Note: the PDK is modified. The flow below ran on ASAP7 with modified .lib files, in which the cells' delays, pin capacitances and power were randomly rescaled. The results are therefore not those of the original ASAP7. The other PDK files (.lef, .gds, wire RC) are unchanged.

**src/rtl/fridge_cmd_arbiter.sv**
```systemverilog
// fridge_cmd_arbiter: round-robin two-port command arbiter sequencing the fridge write lines.
// Optional FRIDGE_SHADOW_EN keeps per-target shadows and skips redundant writes.
module fridge_cmd_arbiter #(
  parameter int SETUP_CYC = 2,
  parameter int HOLD_CYC  = 3,
  parameter int FGT_MAX   = 10,
  parameter int FRT_MAX   = 24
) (
  input  logic       clk,
  input  logic       rst,
  input  logic       power_on,
  input  logic       req0_valid,
  input  logic       req1_valid,
  output logic       req0_ready,
  output logic       req1_ready,
  input  logic [2:0] req0_tgt,
  input  logic [2:0] req1_tgt,
  input  logic [4:0] req0_val,
  input  logic [4:0] req1_val,
  output logic       pwr,
  output logic       s0,
  output logic       s1,
  output logic       s2,
  output logic [4:0] inp,
  output logic       busy,
  output logic       done,
  output logic       err
);
  typedef enum logic [2:0] {IDLE, SETUP, WRITE, RELEASE, REJECT, SKIP} state_t;
  state_t st_q, st_d;
  logic [7:0] cnt_q, cnt_d;
  logic       ptr_q, ptr_d;
  logic [2:0] tgt_q, tgt_d;
  logic [1:0] sel_q, sel_d;
  logic       s2_q, s2_d, pwr_q, busy_q, done_q, err_q;
  logic [4:0] inp_q, inp_d;
  logic       gnt0, gnt1, acc, legal, skip;
  logic [2:0] a_tgt;
  logic [4:0] a_val;
`ifdef FRIDGE_SHADOW_EN
  logic [4:0] shd_q [5];
  assign skip = legal && shd_q[a_tgt] == a_val;
  always_ff @(posedge clk) begin
    if (rst) for (int i = 0; i < 5; i++) shd_q[i] <= '0;
    else if (st_d == RELEASE) shd_q[tgt_q] <= inp_q;
  end
`else
  assign skip = 1'b0;
`endif
  always_comb begin
    gnt1  = st_q == IDLE && power_on && req1_valid && (!req0_valid || ptr_q);
    gnt0  = st_q == IDLE && power_on && req0_valid && !gnt1;
    acc   = gnt0 | gnt1;
    a_tgt = gnt1 ? req1_tgt : req0_tgt;
    a_val = gnt1 ? req1_val : req0_val;
    legal = (a_tgt == 3'd0 && a_val >= 5'd1 && a_val <= 5'(FGT_MAX)) ||
            (a_tgt == 3'd1 && a_val >= 5'd1 && a_val <= 5'(FRT_MAX)) ||
            ((a_tgt == 3'd2 || a_tgt == 3'd3) && a_val <= 5'd3) ||
            (a_tgt == 3'd4 && a_val <= 5'd1);
  end
  always_comb begin
    st_d  = st_q;
    cnt_d = cnt_q;
    ptr_d = ptr_q;
    tgt_d = tgt_q;
    inp_d = inp_q;
    s2_d  = s2_q;
    if (st_q == IDLE) begin
      if (acc) begin
        ptr_d = gnt0;
        tgt_d = a_tgt;
        cnt_d = '0;
        st_d  = !legal ? REJECT : skip ? SKIP : SETUP;
        if (legal && !skip) begin
          inp_d = a_val;
          s2_d  = a_tgt == 3'd1 || a_tgt == 3'd3;
        end
      end
    end else if (!power_on) begin
      st_d = IDLE;
    end else begin
      case (st_q)
        SETUP: begin
          st_d  = cnt_q == 8'(SETUP_CYC - 1) ? WRITE : SETUP;
          cnt_d = cnt_q == 8'(SETUP_CYC - 1) ? '0 : cnt_q + 8'd1;
        end
        WRITE: begin
          st_d  = cnt_q == 8'(HOLD_CYC - 1) ? RELEASE : WRITE;
          cnt_d = cnt_q + 8'd1;
        end
        default: st_d = IDLE;
      endcase
    end
    sel_d = st_d == WRITE ? (tgt_q[2] ? 2'b10 : {1'b0, tgt_q[1]}) : 2'b11;
  end
  always_ff @(posedge clk) begin
    if (rst) begin
      st_q   <= IDLE;
      cnt_q  <= '0;
      ptr_q  <= 1'b0;
      tgt_q  <= '0;
      sel_q  <= 2'b11;
      s2_q   <= 1'b0;
      inp_q  <= '0;
      pwr_q  <= 1'b0;
      busy_q <= 1'b0;
      done_q <= 1'b0;
      err_q  <= 1'b0;
    end else begin
      st_q   <= st_d;
      cnt_q  <= cnt_d;
      ptr_q  <= ptr_d;
      tgt_q  <= tgt_d;
      sel_q  <= sel_d;
      s2_q   <= s2_d;
      inp_q  <= inp_d;
      pwr_q  <= power_on;
      busy_q <= st_d != IDLE;
      done_q <= st_d == RELEASE || st_d == SKIP;
      err_q  <= st_d == REJECT;
    end
  end
  assign req0_ready = gnt0;
  assign req1_ready = gnt1;
  assign {s1, s0}   = sel_q;
  assign s2         = s2_q;
  assign inp        = inp_q;
  assign pwr        = pwr_q;
  assign busy       = busy_q;
  assign done       = done_q;
  assign err        = err_q;
endmodule

```
**config.mk**
```make
export PLATFORM = asap7
export DESIGN_NAME = fridge_cmd_arbiter
export DESIGN_NICKNAME = d
export VERILOG_FILES = /design/src/rtl/fridge_cmd_arbiter.sv
export SDC_FILE = /design/constraint.sdc
export NUM_CORES = 1
export LEC_CHECK = 0
export BC_NLDM_LIB_FILES = /design/modified/asap7sc7p5t_AO_RVT_FF_nldm_211120.lib /design/modified/asap7sc7p5t_INVBUF_RVT_FF_nldm_220122.lib /design/modified/asap7sc7p5t_OA_RVT_FF_nldm_211120.lib /design/modified/asap7sc7p5t_SIMPLE_RVT_FF_nldm_211120.lib /design/modified/asap7sc7p5t_SEQ_RVT_FF_nldm_220123.lib
export BUFFER_PORTS_ARGS = -buffer_cell BUFx2_ASAP7_75t_R
export CORE_AREA = 1 1 9.5 9.7
export CORNER = BC
export CTS_CLUSTER_DIAMETER = 10
export DETAILED_ROUTE_END_ITERATION = 10
export DIE_AREA = 0 0 10.5 10.7
export PLACE_DENSITY_LB_ADDON = 0.12
export SETUP_SLACK_MARGIN = 2.0
export SLEW_MARGIN = 20
export SYNTH_ARGS = -nofsm -noshare
export SYNTH_HDL_FRONTEND = slang
export SYNTH_SLANG_ARGS = --single-unit
export TNS_END_PERCENT = 5
```
**constraint.sdc**
```tcl
# times in ps, capacitances in fF
create_clock -name clk -period 210 [get_ports clk]
set_input_delay 42 -clock clk [delete_from_list [all_inputs] [get_ports clk]]
set_output_delay 42 -clock clk [all_outputs]
set_load 1 [all_outputs]
```
**asap7_excerpts/config.mk**
```make
# Some lines of asap7/config.mk
# The design's config.mk overrides what is set with ?=.
export DONT_USE_CELLS          = *x1p*_ASAP7* *xp*_ASAP7*
export DONT_USE_CELLS          += SDF* ICG*
export IO_PLACER_H             ?= M4
export IO_PLACER_V             ?= M5
export MIN_ROUTING_LAYER       ?= M2
export MIN_CLK_ROUTING_LAYER   ?= M4
export MAX_ROUTING_LAYER       ?= M7
```
**asap7_excerpts/tech.lef**
```lef
# Some lines of asap7/lef/asap7_tech_1x_201209.lef
LAYER M2
  TYPE ROUTING ;
  DIRECTION HORIZONTAL ;
  WIDTH 0.018 ;
  PITCH 0.045 0.036 ;
END M2
LAYER M3
  TYPE ROUTING ;
  DIRECTION VERTICAL ;
  PITCH 0.036 ;
  WIDTH 0.018 ;
END M3
LAYER M4
  TYPE ROUTING ;
  DIRECTION HORIZONTAL ;
  PITCH 0.048 ;
  WIDTH 0.024 ;
END M4
LAYER M5
  TYPE ROUTING ;
  DIRECTION VERTICAL ;
  PITCH 0.048 ;
  WIDTH 0.024 ;
END M5
LAYER M6
  TYPE ROUTING ;
  DIRECTION HORIZONTAL ;
  PITCH 0.064 ;
  WIDTH 0.032 ;
END M6
LAYER M7
  TYPE ROUTING ;
  DIRECTION VERTICAL ;
  PITCH 0.064 ;
  WIDTH 0.032 ;
  TYPE ROUTING ;
  DIRECTION VERTICAL ;
END M7
# Some lines of asap7/lef/asap7sc7p5t_28_R_1x_220121a.lef
SITE asap7sc7p5t
  CLASS CORE ;
  SIZE 0.054 BY 0.270 ;
END asap7sc7p5t
```
**asap7_excerpts/setRC.tcl**
```tcl
# Some lines of asap7/setRC.tcl
# kohm/um and fF/um, for estimates until the routed wires are extracted.
set_layer_rc -layer M2 -resistance 4.62311E-02 -capacitance 1.84542E-01
set_layer_rc -layer M3 -resistance 3.63251E-02 -capacitance 1.53955E-01
set_layer_rc -layer M4 -resistance 2.03083E-02 -capacitance 1.89434E-01
set_layer_rc -layer M5 -resistance 1.93005E-02 -capacitance 1.71593E-01
set_layer_rc -layer M6 -resistance 1.18619E-02 -capacitance 1.76146E-01
set_layer_rc -layer M7 -resistance 1.25311E-02 -capacitance 1.47030E-01
set_wire_rc -signal -resistance 3.23151E-02 -capacitance 1.73323E-01
set_wire_rc -clock -resistance 5.13971E-02 -capacitance 1.44549E-01
```
**asap7_excerpts/modified/cells.lib**
```liberty
/* modified .lib (not the original values) */
/* An excerpt, not the whole library; the values are the modified ones that the flow read. Cells:
   for some kinds of gate, the type with the most instances after synthesis (run 1). It also covers
   part of the worst setup path after synthesis (run 1). Some of that path's arcs have their delay
   table, with only the index points near the path's slews and loads. The other tables are samples,
   cut to their first index points. All files have the units and conditions of the first. Other
   cells, attributes and tables are omitted. */
/* /design/modified/asap7sc7p5t_AO_RVT_FF_nldm_211120.lib (modified) */
library (asap7sc7p5t_AO_RVT_FF_nldm_211120) {
  delay_model : table_lookup;
  capacitive_load_unit (1,ff);
  leakage_power_unit : "1pW";
  time_unit : "1ps";
  voltage_unit : "1V";
  nom_voltage : 0.77;
  lu_table_template (delay_template_7x7_x1) {
    variable_1 : input_net_transition;
    variable_2 : total_output_net_capacitance;
  }
  cell (AO21x1_ASAP7_75t_R) {
    area : 0.08748;
    leakage_power () {
      value : 66.4322;
    }
    pin (Y) {
      direction : output;
      function : "(A1 * A2) + (B)";
      max_capacitance : 46.08;
    }
    pin (A1) {
      direction : input;
      capacitance : 0.601408;
    }
    pin (A2) {
      direction : input;
      capacitance : 0.615148;
    }
    pin (B) {
      direction : input;
      capacitance : 0.615429;
    }
  }
  cell (AOI21x1_ASAP7_75t_R) {
    area : 0.11664;
    pin (Y) {
      direction : output;
      function : "(!A1 * !B) + (!A2 * !B)";
      max_capacitance : 23.04;
      timing () {
        related_pin : "A1";
        timing_sense : negative_unate;
        timing_type : combinational;
        cell_rise (delay_template_7x7_x1) {
          index_1 ("5, 10");
          index_2 ("0.72, 1.44");
          values ( \
            "5.18323, 6.64427", \
            "5.96464, 7.45099" \
          );
        }
      }
    }
    pin (A1) {
      direction : input;
      capacitance : 1.2026;
    }
    pin (A2) {
      direction : input;
      capacitance : 1.05708;
    }
    pin (B) {
      direction : input;
      capacitance : 1.20437;
    }
  }
}
/* /design/modified/asap7sc7p5t_INVBUF_RVT_FF_nldm_220122.lib (modified) */
library (asap7sc7p5t_INVBUF_RVT_FF_nldm_211120) {
  lu_table_template (delay_template_7x7_x1) {
    variable_1 : input_net_transition;
    variable_2 : total_output_net_capacitance;
  }
  cell (BUFx2_ASAP7_75t_R) {
    area : 0.0729;
    leakage_power () {
      value : 40.0102;
    }
    pin (Y) {
      direction : output;
      function : "A";
      max_capacitance : 92.16;
    }
    pin (A) {
      direction : input;
      capacitance : 0.478945;
    }
  }
  cell (BUFx6f_ASAP7_75t_R) {
    area : 0.1458;
    pin (Y) {
      direction : output;
      function : "A";
      max_capacitance : 184.32;
      timing () {
        related_pin : "A";
        timing_sense : positive_unate;
        timing_type : combinational;
        cell_fall (delay_template_7x7_x1) {
          index_1 ("10, 20, 40");
          index_2 ("5.76, 11.52");
          values ( \
            "13.7854, 16.3254", \
            "16.6379, 19.1314", \
            "20.7828, 23.3919" \
          );
        }
      }
    }
    pin (A) {
      direction : input;
      capacitance : 1.10652;
    }
  }
  cell (INVx1_ASAP7_75t_R) {
    area : 0.04374;
    leakage_power () {
      value : 22.5052;
    }
    pin (Y) {
      direction : output;
      function : "!A";
      max_capacitance : 46.08;
      timing () {
        related_pin : "A";
        timing_sense : negative_unate;
        timing_type : combinational;
        cell_fall (delay_template_7x7_x1) {
          index_1 ("10, 20, 40");
          index_2 ("1.44, 2.88");
          values ( \
            "6.27, 8.98206", \
            "8.02656, 11.3435", \
            "10.2832, 14.7685" \
          );
        }
      }
    }
    pin (A) {
      direction : input;
      capacitance : 0.546973;
    }
  }
}
/* /design/modified/asap7sc7p5t_OA_RVT_FF_nldm_211120.lib (modified) */
library (asap7sc7p5t_OA_RVT_FF_nldm_211120) {
  lu_table_template (delay_template_7x7_x1) {
    variable_1 : input_net_transition;
    variable_2 : total_output_net_capacitance;
  }
  cell (OA211x2_ASAP7_75t_R) {
    area : 0.11664;
    leakage_power () {
      value : 41.7506;
    }
    pin (Y) {
      direction : output;
      function : "(A1 * B * C) + (A2 * B * C)";
      max_capacitance : 92.16;
      timing () {
        related_pin : "A1";
        timing_sense : positive_unate;
        timing_type : combinational;
        cell_rise (delay_template_7x7_x1) {
          index_1 ("10, 20");
          index_2 ("1.44, 2.88");
          values ( \
            "14.5451, 16.4972", \
            "16.4585, 18.458" \
          );
        }
      }
    }
    pin (A1) {
      direction : input;
      capacitance : 0.427521;
    }
    pin (A2) {
      direction : input;
      capacitance : 0.450631;
    }
    pin (B) {
      direction : input;
      capacitance : 0.345243;
    }
    pin (C) {
      direction : input;
      capacitance : 0.353336;
    }
  }
}
/* /design/modified/asap7sc7p5t_SIMPLE_RVT_FF_nldm_211120.lib (modified) */
library (asap7sc7p5t_SIMPLE_RVT_FF_nldm_250407) {
  lu_table_template (delay_template_7x7) {
    variable_1 : input_net_transition;
    variable_2 : total_output_net_capacitance;
  }
  power_lut_template (power_template_7x7) {
    variable_1 : input_transition_time;
    variable_2 : total_output_net_capacitance;
  }
  cell (AND2x2_ASAP7_75t_R) {
    area : 0.08748;
    cell_leakage_power : 37.4697;
    leakage_power () {
      value : 37.4697;
    }
    pin (Y) {
      direction : output;
      function : "(A * B)";
      max_capacitance : 92.16;
      timing () {
        related_pin : "A";
        timing_sense : positive_unate;
        timing_type : combinational;
        cell_rise (delay_template_7x7) {
          index_1 ("5, 10");
          index_2 ("1.44, 2.88");
          values ( \
            "15.9792, 18.7153", \
            "17.0457, 19.7792" \
          );
        }
      }
      internal_power () {
        related_pin : "B";
        rise_power (power_template_7x7) {
          index_1 ("5, 10, 20");
          index_2 ("1.44, 2.88, 5.76");
          values ( \
            "0.45043, 0.465471, 0.479949", \
            "0.443619, 0.456766, 0.472709", \
            "0.435047, 0.44318, 0.460256" \
          );
        }
      }
    }
    pin (A) {
      direction : input;
      capacitance : 0.395869;
    }
    pin (B) {
      direction : input;
      capacitance : 0.403908;
    }
  }
  cell (NAND2x1_ASAP7_75t_R) {
    area : 0.08748;
    cell_leakage_power : 56.9578;
    leakage_power () {
      value : 56.9578;
    }
    pin (Y) {
      direction : output;
      function : "(!A) + (!B)";
      max_capacitance : 46.08;
      timing () {
        related_pin : "A";
        timing_sense : negative_unate;
        timing_type : combinational;
        cell_rise (delay_template_7x7) {
          index_1 ("5, 10, 20");
          index_2 ("0.72, 1.44, 2.88");
          values ( \
            "5.35091, 6.73247, 9.41802", \
            "6.48185, 7.87166, 10.5755", \
            "8.48307, 10.1367, 12.9472" \
          );
        }
      }
    }
    pin (A) {
      direction : input;
      capacitance : 1.00345;
    }
    pin (B) {
      direction : input;
      capacitance : 1.00491;
    }
  }
  cell (NOR2x1_ASAP7_75t_R) {
    area : 0.08748;
    cell_leakage_power : 36.2396;
    leakage_power () {
      value : 36.2396;
    }
    pin (Y) {
      direction : output;
      function : "(!A * !B)";
      max_capacitance : 46.08;
      timing () {
        related_pin : "A";
        timing_sense : negative_unate;
        timing_type : combinational;
        cell_rise (delay_template_7x7) {
          index_1 ("5, 10");
          index_2 ("0.72, 1.44, 2.88");
          values ( \
            "5.56019, 7.10824, 10.136", \
            "6.55892, 8.15638, 11.1993" \
          );
        }
      }
      internal_power () {
        related_pin : "B";
        rise_power (power_template_7x7) {
          index_1 ("5, 10, 20");
          index_2 ("0.72, 1.44, 2.88");
          values ( \
            "0.332183, 0.33986, 0.346034", \
            "0.323648, 0.330014, 0.338404", \
            "0.322139, 0.32537, 0.33072" \
          );
        }
      }
    }
    pin (A) {
      direction : input;
      capacitance : 0.71903;
    }
    pin (B) {
      direction : input;
      capacitance : 0.728765;
    }
  }
  cell (OR3x1_ASAP7_75t_R) {
    area : 0.08748;
    cell_leakage_power : 38.5876;
    leakage_power () {
      value : 38.5876;
    }
    pin (Y) {
      direction : output;
      function : "(A) + (B) + (C)";
      max_capacitance : 46.08;
    }
    pin (A) {
      direction : input;
      capacitance : 0.529493;
    }
    pin (B) {
      direction : input;
      capacitance : 0.496681;
    }
    pin (C) {
      direction : input;
      capacitance : 0.523477;
    }
  }
  cell (OR4x2_ASAP7_75t_R) {
    area : 0.11664;
    pin (Y) {
      direction : output;
      function : "(A) + (B) + (C) + (D)";
      max_capacitance : 92.16;
      timing () {
        related_pin : "B";
        timing_sense : positive_unate;
        timing_type : combinational;
        cell_fall (delay_template_7x7) {
          index_1 ("10, 20");
          index_2 ("1.44, 2.88, 5.76");
          values ( \
            "31.4424, 34.785, 40.1363", \
            "33.6023, 36.9378, 42.2876" \
          );
        }
      }
    }
    pin (A) {
      direction : input;
      capacitance : 0.532132;
    }
    pin (B) {
      direction : input;
      capacitance : 0.497316;
    }
    pin (C) {
      direction : input;
      capacitance : 0.495463;
    }
    pin (D) {
      direction : input;
      capacitance : 0.510069;
    }
  }
  cell (XNOR2x2_ASAP7_75t_R) {
    area : 0.16038;
    cell_leakage_power : 94.1626;
    leakage_power () {
      value : 94.1626;
    }
    pin (Y) {
      direction : output;
      function : "(A * B) + (!A * !B)";
      max_capacitance : 92.16;
      timing () {
        related_pin : "A";
        timing_sense : non_unate;
        timing_type : combinational;
        cell_rise (delay_template_7x7) {
          index_1 ("5, 10, 20");
          index_2 ("1.44, 2.88, 5.76");
          values ( \
            "20.5279, 22.7727, 26.8028", \
            "21.6718, 23.9219, 27.9479", \
            "23.6738, 25.921, 29.9574" \
          );
        }
      }
    }
    pin (A) {
      direction : input;
      capacitance : 0.746746;
    }
    pin (B) {
      direction : input;
      capacitance : 0.699895;
    }
  }
}
/* /design/modified/asap7sc7p5t_SEQ_RVT_FF_nldm_220123.lib (modified) */
library (asap7sc7p5t_SEQ_RVT_FF_nldm_220123) {
  lu_table_template (delay_template_7x7) {
    variable_1 : input_net_transition;
    variable_2 : total_output_net_capacitance;
  }
  power_lut_template (passive_power_template_7x1) {
    variable_1 : input_transition_time;
  }
  cell (DFFHQNx1_ASAP7_75t_R) {
    area : 0.2916;
    leakage_power () {
      value : 61.7862;
    }
    pin (QN) {
      direction : output;
      function : "IQN";
      max_capacitance : 46.08;
      timing () {
        related_pin : "CLK";
        timing_sense : non_unate;
        timing_type : rising_edge;
        cell_rise (delay_template_7x7) {
          index_1 ("5, 10, 20");
          index_2 ("0.72, 1.44");
          values ( \
            "25.3162, 27.8147", \
            "26.4959, 28.9645", \
            "28.4188, 30.9188" \
          );
        }
      }
    }
    pin (CLK) {
      direction : input;
      capacitance : 0.375847;
      internal_power () {
        when : "(!D * !QN)";
        fall_power (passive_power_template_7x1) {
          index_1 ("5, 10");
          values ( \
            "0.722639, 0.716806" \
          );
        }
      }
    }
    pin (D) {
      direction : input;
      capacitance : 0.447372;
    }
    ff (IQN,IQNN) {
      clocked_on : "CLK";
      next_state : "!D";
    }
  }
}
```
(results with the modified .lib)
The excerpt's cells in the synthesized netlist (run 1):

Cells by type
* INVx1: count 32, area of all instances 1.400 sq um
* DFFHQNx1: count 25, area of all instances 7.290 sq um
* NOR2x1: count 18, area of all instances 1.575 sq um
* AND2x2: count 17, area of all instances 1.487 sq um
* AO21x1: count 17, area of all instances 1.487 sq um
* OA211x2: count 12, area of all instances 1.400 sq um
* NAND2x1: count 12, area of all instances 1.050 sq um
* OR3x1: count 12, area of all instances 1.050 sq um
* AOI21x1: count 7, area of all instances 0.816 sq um
* BUFx2: count 7, area of all instances 0.510 sq um
* BUFx6f: count 3, area of all instances 0.437 sq um
* XNOR2x2: count 1, area of all instances 0.160 sq um
* OR4x2: count 1, area of all instances 0.117 sq um
* types not in the excerpt (23): count 71, area of all instances 9.287 sq um
* total: count 235, area of all instances 28.066 sq um

Slew, load and delay along the worst setup path after synthesis (run 1):

No wires, ideal clock.

* kind: in2reg
* arrival at the input port: 42.0 ps

Arcs
* BUFx4f: timing arc A to Y, transitions rise to rise, slew at the input 0.0 ps, fanout 10, load capacitance 5.90 fF, cell delay 12.2 ps, output arrival 54.2 ps
* INVx1: timing arc A to Y, transitions rise to fall, slew at the input 11.0 ps, fanout 5, load capacitance 2.22 fF, cell delay 7.9 ps, output arrival 62.2 ps
* OR4x2: timing arc B to Y, transitions fall to fall, slew at the input 10.5 ps, fanout 6, load capacitance 5.57 fF, cell delay 39.9 ps, output arrival 102.0 ps
* BUFx6f: timing arc A to Y, transitions fall to fall, slew at the input 23.3 ps, fanout 10, load capacitance 7.32 fF, cell delay 18.0 ps, output arrival 120.0 ps
* AOI21x1: timing arc A1 to Y, transitions fall to rise, slew at the input 9.3 ps, fanout 2, load capacitance 1.28 fF, cell delay 7.0 ps, output arrival 127.1 ps
* OA211x2: timing arc A1 to Y, transitions rise to rise, slew at the input 10.1 ps, fanout 1, load capacitance 0.58 fF, cell delay 13.4 ps, output arrival 140.5 ps
* BUFx3: timing arc A to Y, transitions rise to rise, slew at the input 5.3 ps, fanout 9, load capacitance 5.78 fF, cell delay 15.0 ps, output arrival 155.4 ps
* OA211x2: timing arc A1 to Y, transitions rise to rise, slew at the input 13.5 ps, fanout 1, load capacitance 0.86 fF, cell delay 14.4 ps, output arrival 169.9 ps
* AO211x2: timing arc B to Y, transitions rise to rise, slew at the input 5.9 ps, fanout 1, load capacitance 0.45 fF, cell delay 11.7 ps, output arrival 181.6 ps

* arrival: 181.6 ps
* required time: 198.8 ps
* setup slack: 17.2 ps

(results with the modified .lib)
==> flow_results.xml, run 1 <==
<?xml version="1.0" encoding="UTF-8"?>
<metrics>
  <group name="timing">
    <metric name="timing.slew.headroom" unit="%">83.7</metric>
    <metric name="timing.clock.skew" unit="ps">2.27</metric>
    <metric name="finalHoldViolations" unit="">0</metric>
    <metric name="setup_total_negative_slack" unit="ps">0</metric>
    <metric name="final_min_period_over_clock_period" unit="%">95.3</metric>
    <metric name="final_max_slew_viols" unit="">0</metric>
    <metric name="post-route-min-period" unit="ps">200</metric>
    <metric name="max_freq" unit="MHz">5000</metric>
    <metric name="worst-slew-pin-transition" unit="ps">52.2</metric>
    <metric name="final_critical_path_setup_slack" unit="ps">9.93</metric>
    <metric name="grt_setup_unrepaired" unit="">no</metric>
    <metric name="final-setup-viol-count" unit="">0</metric>
  </group>
  <group name="logic_synthesis">
    <metric name="synth_cell_types" unit="">36</metric>
    <metric name="yosys_most_used_dff" unit="">DFFHQNx1</metric>
    <metric name="synth_area" unit="um2">28.1</metric>
    <metric name="syn_area_per_cell" unit="um2">0.119</metric>
    <metric name="ys_ff_latch" unit="">25</metric>
    <metric name="yosys_warnings" unit="">1</metric>
    <metric name="syn_inst" unit="">235</metric>
    <metric name="async_flop_share" unit="%">0</metric>
    <metric name="synth_fp_nets" unit="">256</metric>
    <metric name="synth_seq_area_share" unit="%">26.0</metric>
  </group>
  <group name="setup_path">
    <metric name="reg2reg_setup_slack" unit="ps">23</metric>
    <metric name="timing.critical_path.from_type" unit="">flop</metric>
    <metric name="critPathArrivalTime" unit="ps">158</metric>
    <metric name="crit_path_top_delay_cell" unit="">OR4x2</metric>
    <metric name="critical_path_required" unit="ps">168</metric>
    <metric name="timing.critical_path.buf_inv" unit="">2</metric>
    <metric name="worst_path_largest_cell_delay" unit="ps">45</metric>
    <metric name="series_of_cell_instances_along_the_critical_path" unit="">AND2x4 &gt; OR4x2 &gt; INVx4 &gt; BUFx2</metric>
    <metric name="worst_setup_path_end_kind" unit="">output port</metric>
    <metric name="timing.critical_path.fanout_max" unit="">10</metric>
    <metric name="cpLargestDelayFamily" unit="">simple AND/OR/NAND/NOR gates</metric>
    <metric name="timing_worst_setup_path_type" unit="">reg -&gt; out</metric>
  </group>
  <group name="power_and_ir_drop">
    <metric name="vdd.ir_drop.worst" unit="mV">2.35</metric>
    <metric name="static-leakage-power" unit="nW">10.3</metric>
    <metric name="power-per-cell-area" unit="nW/um2">10800</metric>
  </group>
  <group name="clocking">
    <metric name="clock_tree.buffer_depth" unit="">2</metric>
    <metric name="cts_root_buffer" unit="">BUFx2</metric>
    <metric name="clock_tree_from_tritoncts" unit="">built</metric>
    <metric name="clk_pin_slew_worst_paths" unit="ps">24</metric>
    <metric name="cts.htree.levels" unit="">1</metric>
    <metric name="cts.repair_timing.setup_buffer_count" unit="">0</metric>
    <metric name="cts_sinks" unit="">25</metric>
    <metric name="cts_buffers" unit="">3</metric>
    <metric name="cts.hold.buffers_added" unit="">0</metric>
    <metric name="worst_skew_pair.late_latency" unit="ps">31</metric>
    <metric name="postCtsResizedCells" unit="">0</metric>
  </group>
  <group name="floorplanning">
    <metric name="die-area" unit="um2">112</metric>
    <metric name="design.core.area" unit="um2">70.5</metric>
    <metric name="initial_utilization" unit="%">39.8</metric>
    <metric name="die_h" unit="um">10.7</metric>
    <metric name="placement_rows" unit="">31</metric>
    <metric name="ioPinCount" unit="">35</metric>
    <metric name="floorplan.die.width" unit="um">10.5</metric>
  </group>
  <group name="worst_hold_path">
    <metric name="holdCritPathClass" unit="">in -&gt; reg</metric>
  </group>
  <group name="placed_design">
    <metric name="dpl_cell_area" unit="um2">31.8</metric>
    <metric name="gpl.final_weighted_congestion" unit="">0.508</metric>
    <metric name="pre_cts_slack" unit="ps">8.22</metric>
    <metric name="dp.final_hpwl" unit="um">450</metric>
    <metric name="numPortBuffers" unit="">34</metric>
  </group>
  <group name="grt">
    <metric name="via_count_of_the_first_global_routing_pass" unit="">1987</metric>
    <metric name="gr-usage-m4" unit="%">1.37</metric>
    <metric name="grt_use_m3" unit="%">13.1</metric>
    <metric name="grt_start_max_net_pins" unit="">16</metric>
    <metric name="gr-total-overflow" unit="">0</metric>
    <metric name="grt_first_pass_wirelength" unit="um">908</metric>
    <metric name="gr-usage-m2" unit="%">13.5</metric>
    <metric name="globalRouteTotalUtil" unit="%">6.22</metric>
    <metric name="grt-busiest-layer" unit="">M2</metric>
  </group>
  <group name="final_layout">
    <metric name="mostFrequentLayoutCell" unit="">BUFx2</metric>
    <metric name="syn_to_final_growth" unit="%">14.2</metric>
    <metric name="final.fill_count" unit="">407</metric>
    <metric name="stdcell_area" unit="um2">32.0</metric>
    <metric name="most_frequent_cells_in_the_layout" unit="">38 x BUFx2, 32 x INVx1, 25 x DFFHQNx1</metric>
    <metric name="nets" unit="">290</metric>
    <metric name="antennaDiodeCount" unit="">0</metric>
    <metric name="final_layout_size_suffix_gt1_share" unit="%">39.9</metric>
  </group>
  <group name="routing">
    <metric name="ant_nets" unit="">0</metric>
    <metric name="drt_pass1_iterations" unit="">2</metric>
    <metric name="drc" unit="">0</metric>
    <metric name="drt-initial-drc-count" unit="">32</metric>
    <metric name="finalWirelength" unit="um">554</metric>
    <metric name="vias" unit="">2131</metric>
    <metric name="detail_route.vias_per_cell" unit="">6.46</metric>
    <metric name="drt-wirelength-per-cell" unit="um">1.68</metric>
  </group>
  <group name="status">
    <metric name="outcome" unit="">finished clean</metric>
  </group>
  <group name="run">
    <metric name="drv_cap" unit="">0</metric>
  </group>
</metrics>
[synth_stat cells (2+ instances only)]
cell | instances | area (um2)
AND5x1 | 5 | 0.583
DFFHQNx1 | 25 | 7.29
NOR3x1 | 5 | 0.802
INVx1 | 32 | 1.40
AO21x1 | 17 | 1.49
BUFx4f | 3 | 0.350
NAND2x1 | 12 | 1.05
AOI21x1 | 7 | 0.816
OR3x1 | 12 | 1.05
NOR2x1 | 18 | 1.57
AND3x1 | 4 | 0.350
AO32x1 | 3 | 0.350
OA211x2 | 12 | 1.40
OR2x2 | 7 | 0.612
OR5x1 | 3 | 0.350
AND2x2 | 17 | 1.49
BUFx2 | 7 | 0.510
BUFx3 | 2 | 0.175
BUFx6f | 3 | 0.437
OAI21x1 | 3 | 0.350
AND4x1 | 5 | 0.510
OR4x1 | 5 | 0.510
NAND3x1 | 2 | 0.321
OA21x2 | 8 | 0.816
AO211x2 | 7 | 1.63
[per-layer routing]
layer | part of all wire (%) | vias to the layer above | wire length [um]
M6 | 0 | 0 | 0
M2 | 41 | 1139 | 227
M7 | 0 | - | 0
M1 | - | 890 | -
M4 | 6.0 | 15 | 33
M3 | 49 | 87 | 274
M5 | 3.4 | 0 | 19
[logic make-up after synthesis]
group	after synthesis	share of synthesized area, %
and+or+nand+nor	99	35.3
AOI/OAI and AO/OA	62	27.6
buffers and inverters	48	10.5
DFF	25	26.0
xor gates and xnor gates	1	0.571
[through the flow]
stage / util, % / hold slack (ps) / std cells / power [mW]
3_3_place_gp: 45.0 / 35.5 / 326 / 0.292
2_1_floorplan: - / 33.7 / 235 / 0.271
5_1_grt: 45.5 / 27.6 / 330 / 0.357
4_1_cts: 45.5 / 27.8 / 330 / 0.348
6_report: 45.5 / 28.3 / 330 / 0.345
3_5_place_dp: 45.0 / 35.5 / 326 / 0.292
[power breakdown]
group          switching [mW]  internal [mW]  total (mW)
clock                  0.0448         0.0161      0.0609
sequential            0.00444          0.187       0.192
combinational          0.0552         0.0373      0.0926
total                   0.104          0.241       0.345
[path summary, 6_finish.rpt]
check,startpoint,end,depth (start not counted)
max reg2reg,st_q[1]$_SDFF_PP0_,inp[1]$_SDFFE_PP0P_,6
min,power_on,pwr$_SDFF_PP0_,2
min reg2reg,cnt_q[7]$_SDFFE_PP0P_,cnt_q[7]$_SDFFE_PP0P_,3
max,ptr_q$_SDFFE_PP0P_,req1_ready,4
[final cells by class]
cell class | instances | area [um2] | area share, %
multi-input combinational | 162 | 17.8 | 55.6
sequential | 25 | 7.29 | 22.7
timing repair buffer | 44 | 3.35 | 10.5
tap | 62 | 1.81 | 5.64
inverter | 33 | 1.49 | 4.64
clock buffer | 4 | 0.292 | 0.910
[registers in the layout, summed over array words and instances, names as in the netlist, 2 cells and up]
| signal | count |
|---|---|
| cnt_q | 8 |
| st_q | 2 |
| sel_q | 2 |
| tgt_q | 2 |
| inp | 5 |
[worst reg2reg max path, delay by kind of cell (launching register included)]
family	cells	stage delay [ps]
compound gates	3	48
flops	1	41
simple gates	3	93
(Power assumes the default switching activity.)
==> inputs of run 2 (changes only) <==
--- a/config.mk
+++ b/config.mk
@@ -6,12 +6,12 @@
 export NUM_CORES = 1
 export LEC_CHECK = 0
 export BC_NLDM_LIB_FILES = /design/modified/asap7sc7p5t_AO_RVT_FF_nldm_211120.lib /design/modified/asap7sc7p5t_INVBUF_RVT_FF_nldm_220122.lib /design/modified/asap7sc7p5t_OA_RVT_FF_nldm_211120.lib /design/modified/asap7sc7p5t_SIMPLE_RVT_FF_nldm_211120.lib /design/modified/asap7sc7p5t_SEQ_RVT_FF_nldm_220123.lib
-export BUFFER_PORTS_ARGS = -buffer_cell BUFx2_ASAP7_75t_R
 export CORE_AREA = 1 1 9.5 9.7
 export CORNER = BC
 export CTS_CLUSTER_DIAMETER = 10
 export DETAILED_ROUTE_END_ITERATION = 10
 export DIE_AREA = 0 0 10.5 10.7
+export DONT_BUFFER_PORTS = 1
 export PLACE_DENSITY_LB_ADDON = 0.12
 export SETUP_SLACK_MARGIN = 2.0
 export SLEW_MARGIN = 20
(results with the modified .lib)
==> run 2 against run 1 <==
Against the previous run: hold slack got worse by 24 ps; sequential share of layout area increased by 2.3 points; critical path depth increased by 3; setup slack improved by 5.0 ps; clock skew increased by 1.1 ps; register-to-register slack got worse by 9 ps; count of clock-buffer cells in the layout decreased by 1; global-route usage decreased by 0.21 points; core utilization decreased by 4.1 points; cell count decreased by 12%; non-clock buffer count decreased by 39.
==> flow_results.xml, run 2 (same netlist as run 1, synthesis figures left out) <==
<?xml version="1.0" encoding="UTF-8"?>
<metrics>
  <group name="clocking">
    <metric name="clock_tree.buffer_depth" unit="">2</metric>
    <metric name="cts.htree.levels" unit="">1</metric>
    <metric name="postCtsResizedCells" unit="">0</metric>
    <metric name="clock_tree_from_tritoncts" unit="">built</metric>
    <metric name="clk_pin_slew_worst_paths" unit="ps">28</metric>
    <metric name="cts_root_buffer" unit="">BUFx2</metric>
    <metric name="cts.repair_timing.setup_buffer_count" unit="">0</metric>
    <metric name="cts_sinks" unit="">25</metric>
    <metric name="worst_skew_pair.late_latency" unit="ps">33</metric>
    <metric name="cts_buffers" unit="">3</metric>
    <metric name="cts.hold.buffers_added" unit="">0</metric>
  </group>
  <group name="final_layout">
    <metric name="max_ffs_per_register" unit="">8</metric>
    <metric name="layoutNonFillerInstCount" unit="">291</metric>
    <metric name="mostFrequentLayoutCell" unit="">INVx1</metric>
    <metric name="register_area" unit="um2">7.29</metric>
    <metric name="final.fill_count" unit="">374</metric>
    <metric name="syn_to_final_growth" unit="%">3.89</metric>
    <metric name="antennaDiodeCount" unit="">0</metric>
    <metric name="register_with_the_most_flip_flops" unit="">cnt_q</metric>
    <metric name="final_layout_size_suffix_gt1_share" unit="%">29.7</metric>
    <metric name="nets" unit="">251</metric>
    <metric name="most_frequent_cells_in_the_layout" unit="">32 x INVx1, 25 x DFFHQNx1, 18 x NOR2x1</metric>
    <metric name="multi_input_comb_area" unit="um2">17.8</metric>
  </group>
  <group name="setup_path">
    <metric name="timing.critical_path.from_type" unit="">flop</metric>
    <metric name="worst_setup_path_end_kind" unit="">flop</metric>
    <metric name="series_of_cell_instances_along_the_critical_path" unit="">AND2x4 &gt; OR4x2 &gt; INVx4 &gt; NOR2x1 &gt; OA33x2 &gt; NOR2x2 &gt; AO211x2</metric>
    <metric name="timing_worst_setup_path_type" unit="">reg -&gt; reg</metric>
    <metric name="cpLargestDelayFamily" unit="">simple AND/OR/NAND/NOR gates</metric>
    <metric name="timing.critical_path.fanout_max" unit="">12</metric>
    <metric name="crit_path_top_delay_cell" unit="">OR4x2</metric>
    <metric name="timing.critical_path.buf_inv" unit="">1</metric>
    <metric name="critPathArrivalTime" unit="ps">221</metric>
    <metric name="worst_path_largest_cell_delay" unit="ps">47</metric>
    <metric name="critical_path_required" unit="ps">236</metric>
  </group>
  <group name="timing">
    <metric name="final_min_period_over_clock_period" unit="%">92.9</metric>
    <metric name="final-setup-viol-count" unit="">0</metric>
    <metric name="setup_total_negative_slack" unit="ps">0</metric>
    <metric name="finalHoldViolations" unit="">0</metric>
    <metric name="worst-slew-pin-transition" unit="ps">49.8</metric>
    <metric name="post-route-min-period" unit="ps">195</metric>
    <metric name="timing.clock.skew" unit="ps">3.35</metric>
    <metric name="final_max_slew_viols" unit="">0</metric>
    <metric name="max_freq" unit="MHz">5130</metric>
    <metric name="grt_setup_unrepaired" unit="">no</metric>
    <metric name="timing.slew.headroom" unit="%">84.5</metric>
  </group>
  <group name="floorplanning">
    <metric name="floorplan.die.width" unit="um">10.5</metric>
    <metric name="placement_rows" unit="">31</metric>
    <metric name="initial_utilization" unit="%">39.8</metric>
    <metric name="die_h" unit="um">10.7</metric>
    <metric name="design.core.area" unit="um2">70.5</metric>
    <metric name="die-area" unit="um2">112</metric>
    <metric name="ioPinCount" unit="">35</metric>
  </group>
  <group name="routing">
    <metric name="ant_nets" unit="">0</metric>
    <metric name="drt_pass1_iterations" unit="">4</metric>
    <metric name="drt-initial-drc-count" unit="">13</metric>
    <metric name="finalWirelength" unit="um">541</metric>
    <metric name="m4_wirelength" unit="um">41</metric>
    <metric name="wirelength_m2" unit="um">222</metric>
    <metric name="wl_m3" unit="um">258</metric>
    <metric name="detail_route.vias_per_cell" unit="">6.72</metric>
    <metric name="drt-wirelength-per-cell" unit="um">1.86</metric>
    <metric name="dr.max_layer_used" unit="">M5</metric>
    <metric name="vias" unit="">1955</metric>
    <metric name="drc" unit="">0</metric>
  </group>
  <group name="worst_hold_path">
    <metric name="holdCritPathClass" unit="">in -&gt; reg</metric>
  </group>
  <group name="placed_design">
    <metric name="number_of_placed_instances_taps_included" unit="">287</metric>
    <metric name="dp.final_hpwl" unit="um">426</metric>
    <metric name="gpl.final_weighted_congestion" unit="">0.528</metric>
    <metric name="numPortBuffers" unit="">0</metric>
  </group>
  <group name="grt">
    <metric name="grt_first_pass_wirelength" unit="um">873</metric>
    <metric name="gr-total-overflow" unit="">0</metric>
    <metric name="grt_start_max_net_pins" unit="">17</metric>
    <metric name="via_count_of_the_first_global_routing_pass" unit="">1831</metric>
    <metric name="globalRouteTotalUtil" unit="%">6.01</metric>
  </group>
  <group name="power_and_ir_drop">
    <metric name="static-leakage-power" unit="nW">9.33</metric>
    <metric name="power-per-cell-area" unit="nW/um2">11400</metric>
    <metric name="vdd.ir_drop.worst" unit="mV">2.12</metric>
  </group>
  <group name="status">
    <metric name="outcome" unit="">finished clean</metric>
  </group>
  <group name="run">
    <metric name="drv_cap" unit="">0</metric>
  </group>
</metrics>
## run 2: changes by cell type in the layout (fill, tap and decap cells not counted), sizes merged
| cell | change |
|---|---|
| BUF | -40 |
| INV | +1 |
## run 2: path summary, 6_finish.rpt
path | from | cells past startpoint | endpoint | slack (ps)
max reg2reg | ptr_q$_SDFFE_PP0P_ | 7 | inp[1]$_SDFFE_PP0P_ | 15
min | rst | 1 | cnt_q[3]$_SDFFE_PP0P_ | 4
max | ptr_q$_SDFFE_PP0P_ | 7 | inp[1]$_SDFFE_PP0P_ | 15
min reg2reg | cnt_q[7]$_SDFFE_PP0P_ | 3 | cnt_q[7]$_SDFFE_PP0P_ | 36
## run 2: through the flow
step / power [mW] / hold slack (ps) / setup slack (ps) / util (%) / cell area (um2)
after floorplan: 0.271 / 33.7 / 17.2 / - / 28.1
after global placement: 0.273 / 35.5 / 12.9 / 40.9 / 28.8
after detailed placement: 0.273 / 35.7 / 13.7 / 40.9 / 28.8
after CTS: 0.335 / 1.52 / 15.5 / 41.4 / 29.2
after global routing: 0.343 / 1.40 / 10.5 / 41.4 / 29.2
final: 0.332 / 3.96 / 14.9 / 41.4 / 29.2
## run 2: cell type report
cell class                      instances  share of cell area (%)
Clock buffer                            3                   0.750
Clock inverter                          1                   0.350
Inverter                               33                    5.10
Multi-Input combinational cell        162                    61.1
Sequential cell                        25                    25.0
Tap cell                               62                    6.20
Timing Repair Buffer                    5                    1.50
## run 2: power by group
group,internal [mW],total (mW),switching (mW)
clock network,0.0164,0.0668,0.0504
logic,0.0285,0.0731,0.0446
registers,0.187,0.192,0.00448
total,0.232,0.332,0.0995
## run 2: layer usage
metal | vias up | GRT usage (%)
M7 | - | 0
M2 | 1051 | 12.9
M4 | 17 | 1.77
M5 | 0 | 1.80
M1 | 812 | -
M6 | 0 | 0
M3 | 75 | 12.5
==> inputs of run 3 (changes only) <==
==> constraint.sdc (replaced) <==
# times in ps, capacitances in fF
create_clock -name clk -period 210 [get_ports clk]
set_input_delay 0 -clock clk [delete_from_list [all_inputs] [get_ports clk]]
set_output_delay 0 -clock clk [all_outputs]
set_load 1 [all_outputs]
(results with the modified .lib)
==> run 3 against run 2 <==
Against the previous run: die area did not move; maximum frequency shrank 0.27%; first-iteration DRC count rose to 4.8 times the previous value; hold slack got worse by 3.1 ps; clock power up 20%; routed wire length rose by 9.1%; power is 6.9% higher; critical path type unchanged; via count is 6.3% higher; register-to-register slack about the same.
==> flow_results.xml, run 3 (same netlist as run 1, synthesis figures left out) <==
<?xml version="1.0" encoding="UTF-8"?>
<metrics>
  <group name="grt">
    <metric name="gr-usage-m2" unit="%">13.7</metric>
    <metric name="grt-busiest-layer" unit="">M3</metric>
    <metric name="gr-usage-m4" unit="%">2.38</metric>
    <metric name="grt_start_max_net_pins" unit="">15</metric>
    <metric name="via_count_of_the_first_global_routing_pass" unit="">1975</metric>
    <metric name="globalRouteTotalUtil" unit="%">6.66</metric>
    <metric name="grt_first_pass_wirelength" unit="um">954</metric>
    <metric name="gr-total-overflow" unit="">0</metric>
    <metric name="grt_use_m3" unit="%">13.9</metric>
  </group>
  <group name="clocking">
    <metric name="cts_root_buffer" unit="">BUFx2</metric>
    <metric name="clk_pin_slew_worst_paths" unit="ps">26</metric>
    <metric name="cts.htree.levels" unit="">1</metric>
    <metric name="clock_tree.buffer_depth" unit="">2</metric>
    <metric name="clock_tree_from_tritoncts" unit="">built</metric>
    <metric name="cts.repair_timing.setup_buffer_count" unit="">0</metric>
    <metric name="cts_buffers" unit="">3</metric>
    <metric name="worst_skew_pair.late_latency" unit="ps">32</metric>
    <metric name="cts_sinks" unit="">25</metric>
  </group>
  <group name="setup_path">
    <metric name="timing.critical_path.fanout_max" unit="">7</metric>
    <metric name="r2r-end" unit="">inp[0]$_SDFFE_PP0P_</metric>
    <metric name="reg2reg_setup_slack" unit="ps">14</metric>
    <metric name="worst_setup_path_end_kind" unit="">flop</metric>
    <metric name="regToRegStartpoint" unit="">st_q[1]$_SDFF_PP0_</metric>
    <metric name="timing_worst_setup_path_type" unit="">reg -&gt; reg</metric>
    <metric name="critPathArrivalTime" unit="ps">222</metric>
    <metric name="setup.worst_path.end" unit="">inp[0]$_SDFFE_PP0P_</metric>
    <metric name="r2r.worst_path.cells" unit="">7</metric>
    <metric name="critical_path_required" unit="ps">236</metric>
    <metric name="timing.critical_path.from_type" unit="">flop</metric>
    <metric name="timing.critical_path.from" unit="">st_q[1]$_SDFF_PP0_</metric>
  </group>
  <group name="worst_hold_path">
    <metric name="holdCritPathClass" unit="">in -&gt; reg</metric>
    <metric name="hold_depth" unit="">4</metric>
  </group>
  <group name="floorplanning">
    <metric name="floorplan.die.width" unit="um">10.5</metric>
    <metric name="ioPinCount" unit="">35</metric>
    <metric name="die_h" unit="um">10.7</metric>
    <metric name="placement_rows" unit="">31</metric>
    <metric name="design.core.area" unit="um2">70.5</metric>
    <metric name="die-area" unit="um2">112</metric>
    <metric name="initial_utilization" unit="%">39.8</metric>
  </group>
  <group name="status">
    <metric name="outcome" unit="">finished clean</metric>
  </group>
  <group name="final_layout">
    <metric name="most_frequent_cells_in_the_layout" unit="">32 x INVx1, 25 x DFFHQNx1, 23 x BUFx2</metric>
    <metric name="antennaDiodeCount" unit="">0</metric>
    <metric name="final_layout_size_suffix_gt1_share" unit="%">35.1</metric>
    <metric name="multi_input_comb_area" unit="um2">17.8</metric>
    <metric name="mostFrequentLayoutCell" unit="">INVx1</metric>
    <metric name="nets" unit="">270</metric>
    <metric name="max_ffs_per_register" unit="">8</metric>
    <metric name="final.fill_count" unit="">383</metric>
    <metric name="register_with_the_most_flip_flops" unit="">cnt_q</metric>
    <metric name="syn_to_final_growth" unit="%">9.24</metric>
    <metric name="register_area" unit="um2">7.29</metric>
  </group>
  <group name="timing">
    <metric name="worst-slew-pin-transition" unit="ps">52.8</metric>
    <metric name="finalHoldViolations" unit="">0</metric>
    <metric name="grt_setup_unrepaired" unit="">no</metric>
    <metric name="final_max_slew_viols" unit="">0</metric>
    <metric name="post-route-min-period" unit="ps">196</metric>
    <metric name="setup_total_negative_slack" unit="ps">0</metric>
    <metric name="fin_worst_hold_slack" unit="ps">0.890</metric>
    <metric name="max_freq" unit="MHz">5110</metric>
    <metric name="timing.slew.headroom" unit="%">83.5</metric>
    <metric name="timing.clock.skew" unit="ps">3.31</metric>
    <metric name="final-setup-viol-count" unit="">0</metric>
    <metric name="final_min_period_over_clock_period" unit="%">93.1</metric>
  </group>
  <group name="routing">
    <metric name="drt_pass1_iterations" unit="">2</metric>
    <metric name="ant_nets" unit="">0</metric>
    <metric name="drt-initial-drc-count" unit="">63</metric>
    <metric name="finalWirelength" unit="um">590</metric>
    <metric name="vias" unit="">2079</metric>
    <metric name="detail_route.vias_per_cell" unit="">6.71</metric>
    <metric name="drt-wirelength-per-cell" unit="um">1.90</metric>
    <metric name="drc" unit="">0</metric>
  </group>
  <group name="power_and_ir_drop">
    <metric name="vdd.ir_drop.worst" unit="mV">2.30</metric>
    <metric name="static-leakage-power" unit="nW">9.74</metric>
    <metric name="power-per-cell-area" unit="nW/um2">11600</metric>
  </group>
  <group name="placed_design">
    <metric name="gpl.final_weighted_congestion" unit="">0.547</metric>
    <metric name="dp.final_hpwl" unit="um">436</metric>
    <metric name="numPortBuffers" unit="">0</metric>
  </group>
  <group name="run">
    <metric name="drv_cap" unit="">0</metric>
  </group>
</metrics>
-- run 3: cell count changes in the layout (fill, tap and decap cells not counted), sizes merged --
cell,delta
BUF,+20
INV,-1
-- run 3: stage by stage --
stage / util (%) / cell area, um2 / instances / total power, mW / setup slack, ps
floorplan: - / 28.1 / 235 / 0.271 / 29.5
global placement: 40.8 / 28.8 / 286 / 0.273 / 15.0
detailed placement: 40.8 / 28.8 / 286 / 0.273 / 16.4
CTS: 43.5 / 30.7 / 310 / 0.357 / 15.7
global route: 43.5 / 30.7 / 310 / 0.368 / 7.86
finish: 43.5 / 30.7 / 310 / 0.355 / 14.4
-- run 3: worst min-delay path by stage --
stage	from	slack [ps]	to
global placement	rst	-3	cnt_q[4]$_SDFFE_PP0P_
finish	req1_valid	0.9	s2$_SDFFE_PP0P_
global route	req0_tgt[0]	0.5	s2$_SDFFE_PP0P_
detailed placement	rst	-3	cnt_q[4]$_SDFFE_PP0P_
CTS	req0_tgt[0]	0.3	s2$_SDFFE_PP0P_
floorplan	power_on	6	pwr$_SDFF_PP0_
-- run 3: routing by layer --
metal	vias up	wire (um)
M1	850	-
M2	1098	221
M3	109	290
M4	22	57
M5	0	22
M6	0	0
M7	-	0
-- run 3: power by group --
group / switching, mW / internal [mW] / total [mW]
Clock: 0.0476 / 0.0325 / 0.0801
Sequential: 0.00467 / 0.187 / 0.192
Combinational: 0.0500 / 0.0325 / 0.0824
-- run 3: repair_timing --
item / in CTS / in global routing
resized for setup: 0 / 0
hold buffers: 20 / 0
endpoints found under the hold margin: 25 / 0
-- run 3: final cells by class --
| class | count | share of cell area, % |
|---|---|---|
| well taps | 62 | 5.90 |
| repair buffers | 24 | 5.90 |
| clock buffers | 4 | 1.47 |
| flip-flops and latches | 25 | 23.8 |
| inverters | 33 | 4.85 |
| multi-input cells | 162 | 58.1 |
-- run 3: worst max-delay path: stages, from the launching register on --
cell      delay [ps]
DFFHQNx1          42
AND4x1            39
BUFx3             21
AND5x2            29
AOI221x1          11
AOI211x1          16
AO32x1            16
AO211x2           13
